===== src/rtl/score_display.sv =====
// ---------------------------------------------------------------------------
// score_display
//   Quiz scoreboard. A debounced push-button registers one answer per press.
//   The exist input marks the answer correct or incorrect. A sequential
//   restoring divider works out the percentage of correct answers. Six
//   seven-segment digits show counts, percentage or total, as chosen by
//   display_state.
//
// Parameters
//   CNT_DIGITS     : decimal digits per score field (1..3)
//   DEBOUNCE_CYC   : stable synchronised samples needed for a level change
//   SEG_ACTIVE_LOW : 1 = a segment is lit by driving 0
//
// Ports
//   clk           in   system clock, rising edge
//   resetn        in   asynchronous active-low reset
//   input_key     in   raw button, pressed = 0, asynchronous to clk
//   exist         in   1 = correct answer, sampled when a press is accepted
//   display_state in   0 counts, 1 percent, 2 total, 3 blank
//   hex5..hex0    out  segment patterns {g,f,e,d,c,b,a}, hex5 leftmost
//   busy          out  high while a percentage computation runs
//
// The divider state is held in state_q (S_IDLE/S_LOAD/S_DIV/S_DONE).
// ---------------------------------------------------------------------------
module score_display #(
  parameter int CNT_DIGITS     = 2,
  parameter int DEBOUNCE_CYC   = 16,
  parameter int SEG_ACTIVE_LOW = 1
) (
  input  logic       clk,
  input  logic       resetn,
  input  logic       input_key,
  input  logic       exist,
  input  logic [1:0] display_state,
  output logic [6:0] hex5,
  output logic [6:0] hex4,
  output logic [6:0] hex3,
  output logic [6:0] hex2,
  output logic [6:0] hex1,
  output logic [6:0] hex0,
  output logic       busy
);

  localparam int MAX_COUNT = (CNT_DIGITS <= 1) ? 9 : (CNT_DIGITS == 2) ? 99 : 999;
  localparam int CW  = $clog2(MAX_COUNT + 1);
  localparam int TW  = $clog2(2 * MAX_COUNT + 1);
  localparam int DBW = $clog2(DEBOUNCE_CYC);
  // 999 * 100 = 99900 fits in 17 bits, hence 17 quotient iterations.
  localparam int NW  = 17;

  localparam logic [DBW-1:0] DB_LAST  = DBW'(DEBOUNCE_CYC - 1);
  localparam logic [CW-1:0]  CNT_MAX  = CW'(MAX_COUNT);
  localparam logic [41:0]    DISP_OFF = (SEG_ACTIVE_LOW != 0) ? {42{1'b1}} : 42'd0;
  localparam logic [6:0]     SEG_P    = 7'h73;
  localparam logic [6:0]     SEG_T    = 7'h78;

  typedef enum logic [1:0] {S_IDLE, S_LOAD, S_DIV, S_DONE} div_state_t;

  logic             sync1_q, sync1_d, sync2_q, sync2_d;
  logic [DBW-1:0]   db_cnt_q, db_cnt_d;
  logic             deb_q, deb_d, deb_prev_q, deb_prev_d;
  logic             armed_q, armed_d;
  logic             accept;
  logic [CW-1:0]    correct_q, correct_d, incorrect_q, incorrect_d;
  logic [TW-1:0]    total;
  div_state_t       state_q, state_d;
  logic             pending_q, pending_d;
  logic             busy_q, busy_d;
  logic [NW-1:0]    num_q, num_d;
  logic [TW-1:0]    rem_q, rem_d;
  logic [TW-1:0]    div_q, div_d;
  logic [TW:0]      rem_shift;
  logic [4:0]       iter_q, iter_d;
  logic [6:0]       percent_q, percent_d;
  logic [41:0]      disp_q, disp_d;
  logic [41:0]      raw;
  logic [9:0]       c10, i10, p10, t10;
  logic [10:0]      total_w;

  function automatic logic [6:0] seg_of(input logic [3:0] d);
    logic [6:0] s;
    case (d)
      4'd0: s = 7'h3F;
      4'd1: s = 7'h06;
      4'd2: s = 7'h5B;
      4'd3: s = 7'h4F;
      4'd4: s = 7'h66;
      4'd5: s = 7'h6D;
      4'd6: s = 7'h7D;
      4'd7: s = 7'h07;
      4'd8: s = 7'h7F;
      4'd9: s = 7'h6F;
      default: s = 7'h00;
    endcase
    return s;
  endfunction

  // Three right-aligned digits. Leading zeros are blank, and the units digit always shows.
  function automatic logic [20:0] num3(input logic [9:0] v);
    logic [3:0] h, t, u;
    h = 4'(v / 10'd100);
    t = 4'((v / 10'd10) % 10'd10);
    u = 4'(v % 10'd10);
    return {(v >= 10'd100) ? seg_of(h) : 7'h00,
            (v >= 10'd10)  ? seg_of(t) : 7'h00,
            seg_of(u)};
  endfunction

  assign total  = TW'(correct_q) + TW'(incorrect_q);
  // One event per press: the debounced level falling.
  assign accept = deb_prev_q & ~deb_q;
  assign rem_shift = {rem_q, num_q[NW-1]};

  always_comb begin
    sync1_d    = input_key;
    sync2_d    = sync1_q;
    deb_prev_d = deb_q;
    armed_d    = armed_q;
    deb_d      = deb_q;
    db_cnt_d   = '0;
    // After reset the key must be seen released before any press counts.
    // This stops a key held across reset from registering.
    if (!armed_q) begin
      if (sync2_q) begin
        if (db_cnt_q == DB_LAST) armed_d = 1'b1;
        else                     db_cnt_d = db_cnt_q + DBW'(1);
      end
    end else if (sync2_q != deb_q) begin
      if (db_cnt_q == DB_LAST) deb_d = sync2_q;
      else                     db_cnt_d = db_cnt_q + DBW'(1);
    end

    correct_d   = correct_q;
    incorrect_d = incorrect_q;
    if (accept) begin
      if (exist && (correct_q != CNT_MAX))    correct_d   = correct_q + CW'(1);
      if (!exist && (incorrect_q != CNT_MAX)) incorrect_d = incorrect_q + CW'(1);
    end

    state_d   = state_q;
    pending_d = pending_q;
    num_d     = num_q;
    rem_d     = rem_q;
    div_d     = div_q;
    iter_d    = iter_q;
    percent_d = percent_q;
    case (state_q)
      S_IDLE: begin
        if (accept) state_d = S_LOAD;
      end
      S_LOAD: begin
        num_d   = NW'(correct_q) * NW'(100);
        div_d   = total;
        rem_d   = '0;
        iter_d  = '0;
        state_d = S_DIV;
        // Counters change on this edge, after the operands were latched.
        if (accept) pending_d = 1'b1;
      end
      S_DIV: begin
        if (rem_shift >= {1'b0, div_q}) begin
          rem_d = TW'(rem_shift - {1'b0, div_q});
          num_d = {num_q[NW-2:0], 1'b1};
        end else begin
          rem_d = TW'(rem_shift);
          num_d = {num_q[NW-2:0], 1'b0};
        end
        iter_d = iter_q + 5'd1;
        if (iter_q == 5'(NW - 1)) state_d = S_DONE;
        if (accept) pending_d = 1'b1;
      end
      S_DONE: begin
        // A stale result is dropped so that only the latest counts are shown.
        if (pending_q || accept) begin
          pending_d = 1'b0;
          state_d   = S_LOAD;
        end else begin
          percent_d = (div_q == '0) ? 7'd0 : num_q[6:0];
          state_d   = S_IDLE;
        end
      end
      default: state_d = S_IDLE;
    endcase
    busy_d = (state_d != S_IDLE);

    c10     = 10'(correct_q);
    i10     = 10'(incorrect_q);
    p10     = 10'(percent_q);
    total_w = 11'(total);
    t10     = (total_w > 11'd999) ? 10'd999 : total_w[9:0];
    case (display_state)
      2'd0:    raw = {num3(c10), num3(i10)};
      2'd1:    raw = {SEG_P, 14'd0, num3(p10)};
      2'd2:    raw = {SEG_T, 14'd0, num3(t10)};
      default: raw = 42'd0;
    endcase
    disp_d = (SEG_ACTIVE_LOW != 0) ? ~raw : raw;
  end

  always_ff @(posedge clk or negedge resetn) begin
    if (!resetn) begin
      sync1_q     <= 1'b0;
      sync2_q     <= 1'b0;
      db_cnt_q    <= '0;
      deb_q       <= 1'b1;
      deb_prev_q  <= 1'b1;
      armed_q     <= 1'b0;
      correct_q   <= '0;
      incorrect_q <= '0;
      state_q     <= S_IDLE;
      pending_q   <= 1'b0;
      busy_q      <= 1'b0;
      num_q       <= '0;
      rem_q       <= '0;
      div_q       <= '0;
      iter_q      <= '0;
      percent_q   <= '0;
      disp_q      <= DISP_OFF;
    end else begin
      sync1_q     <= sync1_d;
      sync2_q     <= sync2_d;
      db_cnt_q    <= db_cnt_d;
      deb_q       <= deb_d;
      deb_prev_q  <= deb_prev_d;
      armed_q     <= armed_d;
      correct_q   <= correct_d;
      incorrect_q <= incorrect_d;
      state_q     <= state_d;
      pending_q   <= pending_d;
      busy_q      <= busy_d;
      num_q       <= num_d;
      rem_q       <= rem_d;
      div_q       <= div_d;
      iter_q      <= iter_d;
      percent_q   <= percent_d;
      disp_q      <= disp_d;
    end
  end

  assign hex5 = disp_q[41:35];
  assign hex4 = disp_q[34:28];
  assign hex3 = disp_q[27:21];
  assign hex2 = disp_q[20:14];
  assign hex1 = disp_q[13:7];
  assign hex0 = disp_q[6:0];
  assign busy = busy_q;

endmodule


===== config.mk =====
export PLATFORM = ihp-sg13g2
export DESIGN_NAME = score_display
export DESIGN_NICKNAME = d
export VERILOG_FILES = /design/src/rtl/score_display.sv
export SDC_FILE = /design/constraint.sdc
export NUM_CORES = 1
export LEC_CHECK = 0
export BUFFER_PORTS_ARGS = -buffer_cell sg13g2_buf_4
export CORE_AREA = 25 25 213 216
export CTS_CLUSTER_SIZE = 4
export DETAILED_ROUTE_END_ITERATION = 6
export DIE_AREA = 0 0 238 241
export HOLD_SLACK_MARGIN = 0.06
export PLACE_DENSITY = 0.62
export SLEW_MARGIN = 10
export SYNTH_ARGS = -nofsm -noshare
export SYNTH_HDL_FRONTEND = slang
export SYNTH_SLANG_ARGS = --single-unit
export TNS_END_PERCENT = 1

===== constraint.sdc =====
create_clock -name clk -period 2.8 [get_ports clk]
set_input_delay 0.42 -clock clk [delete_from_list [all_inputs] [get_ports clk]]
set_output_delay 0.42 -clock clk [all_outputs]
set_load 0.05 [all_outputs]

# Word-level counts from Yosys, hierarchy flattened
# Memory sizes are Yosys's and may differ from the RTL's.
# Index checks and enable logic that the tools add are counted.
dict set report op_classes {
  shifts 0
  muxes 29
  div 16
  magnitude_cmp 9
  n_bitwise 4
  mul 1
  addsub 6
  reduce_logical 16
  n_eq_ne 12
}
# cell n
set op_table {}
lappend op_table {{one-hot mux 42 bit (3 select lines)} 1}
lappend op_table {{2-to-1 mux 7 bit} 9}
lappend op_table {{NOT 42 bit} 1}
lappend op_table {{remainder unit 10 x 4 -> 10 bit, second input constant} 4}
lappend op_table {{one-hot mux 17 bit (2 select lines)} 1}
lappend op_table {{divider 7 x 4 -> 10 bit, second input constant} 3}
lappend op_table {{divider 7 x 7 -> 10 bit, second input constant} 3}
lappend op_table {{remainder unit 7 x 4 -> 10 bit, second input constant} 3}
lappend op_table {{>= comparator 7 x 4 -> 1 bit, second input constant} 3}
lappend op_table {{>= comparator 7 bit, second input constant} 3}
lappend op_table {{2-to-1 mux 4 bit} 4}
lappend op_table {{one-hot mux 8 bit (2 select lines)} 1}
lappend op_table {{adder 7 x 1 -> 7 bit, second input constant} 2}
lappend op_table {{!= test 7 bit, second input constant} 2}
lappend op_table {{multiplier 7 x 5 -> 12 bit, second input constant} 1}
lappend op_table {{divider 8 x 4 -> 10 bit, second input constant} 1}
lappend op_table {{divider 8 x 7 -> 10 bit, second input constant} 1}
lappend op_table {{remainder unit 8 x 4 -> 10 bit, second input constant} 1}
lappend op_table {{one-hot mux 5 bit (2 select lines)} 1}
lappend op_table {{>= comparator 9 x 8 -> 1 bit} 1}
lappend op_table {{adder 7 x 7 -> 8 bit} 1}
lappend op_table {{>= comparator 8 x 4 -> 1 bit, second input constant} 1}
lappend op_table {{>= comparator 8 x 7 -> 1 bit, second input constant} 1}
lappend op_table {{zero test 8 bit} 1}
lappend op_table {{25 further kinds} 43}
dict set report word_totals {
  n_memories 12
  latch_bits 0
  mem_bits_ro 1344
  reg_bits 114
  input_bits 6
  ramBits 0
}
# name words word_bits rd rd_ports_with_merged_regs wr line
set mem_list {}
lappend mem_list {{(no name shown)} 16 7 1 0 0 82} ;# case (d)
lappend mem_list {{(no name shown)} 16 7 1 0 0 82}
lappend mem_list {{(no name shown)} 16 7 1 0 0 82}
lappend mem_list {{(no name shown)} 16 7 1 0 0 82}
lappend mem_list {{(no name shown)} 16 7 1 0 0 82}
lappend mem_list {{(no name shown)} 16 7 1 0 0 82}
lappend mem_list {{6 more memories} - - - - - -}

# Depth between registers and ports, before layout
# An unclocked memory read counts as a cell.
dict set report depth {
  depth_word 7
  ltp_mapped 20
  mapped_depth_nobuf 13
}

# Worst setup path after synthesis
# OpenSTA, ideal clock, no wires.
dict set report synth_path {
  path_type {register -> register}
  start {register incorrect_q[0]}
  end {register disp_q[13]}
  setup_slack_ps 310
  setup_ps 119
  n_path_buf 6
  period_less_slack_ps 2490
  path_stages_with_launch 20
  arrival_ps 2371
  path_cell_list {dfrbpq_1 -> buf_4 -> nand3_1 -> a221oi_1 -> buf_4 -> o21ai_1 -> buf_2 -> xnor2_1 -> buf_8 -> nand2_1 -> a221oi_1 -> and4_1 -> buf_2 -> nor3_2 -> a21o_1 -> a22oi_1 -> buf_8 -> o21ai_1 -> a21o_1 -> a21o_1}
}
dict set report synth_via {
  elab_chain_len 7
}
# item line
set synth_lines {}
lappend synth_lines {{from (decl)} 64} ;# logic [CW-1:0] correct_q, correct_d, incorrect_q, incorrect_d;
lappend synth_lines {{from (signal assigned)} 227} ;# incorrect_q <= incorrect_d;
lappend synth_lines {{adder 7 x 7 -> 8 bit} 109} ;# assign total = TW'(correct_q) + TW'(incorrect_q);
lappend synth_lines {{divider 8 x 4 -> 10 bit} 102} ;# t = 4'((v / 10'd10) % 10'd10);
lappend synth_lines {{remainder unit 10 x 4 -> 10 bit} 102}
lappend synth_lines {{memory read (16 x 7 bit)} -}
lappend synth_lines {{2-to-1 mux 7 bit} 105} ;# (v >= 10'd10) ? seg_of(t) : 7'h00,
lappend synth_lines {{one-hot mux 42 bit (3 select lines) (*)} 191} ;# case (display_state)
lappend synth_lines {{NOT 42 bit (*)} 197} ;# disp_d = (SEG_ACTIVE_LOW != 0) ? ~raw : raw;
lappend synth_lines {{to (signal assigned)} 236} ;# disp_q <= disp_d;
lappend synth_lines {{to (decl)} 75} ;# logic [41:0] disp_q, disp_d;
# Mark *: on every way between the ends. The rest lies on a longest branch, timed or not.
# A chain may end at the register's enable or synchronous reset.

# Worst setup path in the final report
# Ends and elaborated chain as after synthesis.

==> flow_summary.ini <==
[outcome]
status = finished, violations left
violations = max-fanout violations

[routing]
vias_per_cell = 6.59
vias = 9352
drt-metal2-wl_um = 18600
wl_per_cell_um = 25.0
top_layer = Metal5
drtAntennaViolNets = 0
drc_errors = 0
dr_wl_metal3_um = 15700
drt_iter0_markers = 701
wl_um = 35500
wl_metal4_um = 1200
dr.pass1.iters = 5

[setup_path]
criticalPathCategory = reg -> reg
critPathMaxStageDelay_ns = 0.26
worstPathRequired_ns = 2.98
r2r_slack_ns = 0.12
cp_cell_sequence = nand3_1 > a221oi_1 > buf_2 > buf_1 > o21ai_1 > buf_1 > nand2_2 > xnor2_1 > a221oi_1 > a221oi_1 > or2_1 > a21o_1 > a22oi_1 > buf_2 > o21ai_1 > a21o_1 > a21o_1
critPathArrivalTime_ns = 2.86
startpoint_type = flip-flop
crit_path_top_delay_cell = a221oi_1
cp-end-kind = flip-flop
worst-path-max-fanout = 8

[placed_design]
dp.cells = 1379
dp_hpwl_um = 27500
gp_congestion = 0.495
dpl_cell_area_mm2 = 0.0172
numPortBuffers = 47

[timing]
max_freq_mhz = 374
hold_viol_final = 0
slew_headroom_pct = 84.6
fin_hold_ws_ns = 0.195
setup-tns-final_ns = 0
drv_fanout = 1
fin_skew_ns = 0.00913
timing.final.crit_share_pct = 95.6
worst_pin_slew_ns = 0.387
period_needed_ns = 2.68
setup_viol = 0
drv_slew = 0

[yosys]
synthesis.nets = 1329
avgSynthCellArea_um2 = 12.6
synth_flop_cell = dfrbpq_1
synth_cell_types = 36
yosysWarnings = 1
syn_area_mm2 = 0.0166
syn_inst = 1323
ys_seq_area_share_pct = 31.8
ys_ff_latch = 108

[floorplanning]
die_w_um = 238
die_y_um = 241
initial_core_util_pct = 47.0
dieArea_mm2 = 0.0574
nWellTaps = 0
ios = 49
rows = 50
fp.coreArea_mm2 = 0.0354

[global_route]
grt_overflow = 0
grt_start_max_net_pins = 17
grt_pass1_vias = 9029
antenna_found_initial = 0
grtUsageTotal_pct = 8.13
grt_pass1_wl_um = 57200

[hold_path]
hold_path_class = reg -> reg

[cts]
cts_hold_buffers = 0
path_clk_slew_ns = 0.03
root_buffer = buf_8
cts_buffers = 17
clk_latency_ns = 0.30
cts_max_path_buffers = 2
h-tree-depth = 4
cts_tree = built
cts_sinks = 108

[finish]
area.growth.synth_to_final_pct = 9.23
multi_input_area_mm2 = 0.00973
diodes = 0
drive_above_1_share_pct = 6.27
final_cell_mix = o21ai_1 (187), buf_1 (150), nand2_1 (136)
final_common_cell = o21ai_1
regArea_mm2 = 0.00529
nets = 1423
final_cell_count_no_fill = 1419
fin_util_pct = 51.3
fillers = 2161
stdcell_area_mm2 = 0.0182

[power_and_ir_drop]
leakagePower_uw = 1.15
peakVddDrop_mv = 3.64
power.density_mw_per_mm2 = 228

[job]
drv_cap = 0
worst max-delay path: cells and delay by family, from the launching register on:
| family | cells | cell delay (ns) |
|---|---|---|
| AOI/OAI and AO/OA | 9 | 1.24 |
| buffers and inverters | 4 | 0.49 |
| and+or+nand+nor | 3 | 0.47 |
| DFF | 1 | 0.23 |
| xor gates and xnor gates | 1 | 0.16 |
where the power goes:
group	switching (µW)	internal (µW)	total [µW]
clock	468	860	1330
sequential	37.7	2180	2220
combinational	365	234	600
cell usage after synthesis, drive strengths merged, types with 34 or more instances:
| cell | number | area [µm²] |
|---|---|---|
| nor3 | 43 | 412 |
| nand2b | 39 | 354 |
| a22oi | 43 | 466 |
| xnor2 | 49 | 711 |
| nor2b | 34 | 308 |
| dfrbpq | 108 | 5290 |
| o21ai | 187 | 1700 |
| buf | 134 | 1140 |
| nor2 | 121 | 882 |
| a21oi | 98 | 894 |
| inv | 84 | 459 |
| nand3 | 55 | 499 |
| nand2 | 137 | 994 |
through the flow:
stage                     setup slack (ns)  total power, µW
after floorplan                      0.310             2670
after global placement               0.108             2820
after detailed placement           0.00824             2830
after CTS                           0.0287             4160
after global routing               -0.0413             4300
final                                0.124             4140
layer usage:
layer   track usage (%)  up-vias
Metal1                -     4755
Metal2             21.1     4351
Metal3             12.4      244
Metal4                0        2
Metal5                0        -
path summary, 6_finish.rpt:
| check | from | cells after the start | endpoint |
|---|---|---|---|
| hold reg to reg | sync1_q$_DFF_PN0_ | 0 | sync2_q$_DFF_PN0_ |
| hold / removal | sync1_q$_DFF_PN0_ | 0 | sync2_q$_DFF_PN0_ |
| setup / recovery | incorrect_q[0]$_DFFE_PN0P_ | 17 | disp_q[13]$_DFF_PN1_ |
| min in group asynchronous | resetn | 1 | num_q[15]$_DFFE_PN0P_ |
| max in group asynchronous | resetn | 4 | percent_q[5]$_DFFE_PN0P_ |
| setup reg to reg | incorrect_q[0]$_DFFE_PN0P_ | 17 | disp_q[13]$_DFF_PN1_ |
logic make-up after synthesis:
kind of cell    share of synthesized area (%)
xor+xnor                                 6.64
simple gates                             26.0
buf+inv                                  9.63
flops                                    31.8
compound gates                           23.7
mux                                      2.18
other cells                            0.0437
final cells by class:
cell class                      count  share of cell area, %
Multi-Input combinational cell    996                   53.6
Sequential cell                   108                   29.2
Timing Repair Buffer              209                   10.4
Clock buffer                       17                   4.13
Inverter                           84                   2.53
Clock inverter                      4                  0.120
Tie cell                            1                 0.0400
flip-flops by register name, summed over array words and instances, names as in the netlist:
signal,count
disp_q,36
num_q,17
div_q,8
rem_q,8
correct_q,7
incorrect_q,7
percent_q,7
iter_q,5
db_cnt_q,4
state_q,2
armed_q,1
busy,1
deb_prev_d,1
deb_prev_q,1
pending_q,1
sync1_q,1
sync2_q,1
timing repair:
| action | 4_1_cts | 5_1_grt |
|---|---|---|
| setup buffers | 0 | 19 |
| setup endpoints to repair | 4 | 14 |
| gates resized for setup | 1 | 9 |
| endpoints found under the hold margin | 0 | 0 |
| pin swaps | 0 | 8 |
(Power assumes the default switching activity.)
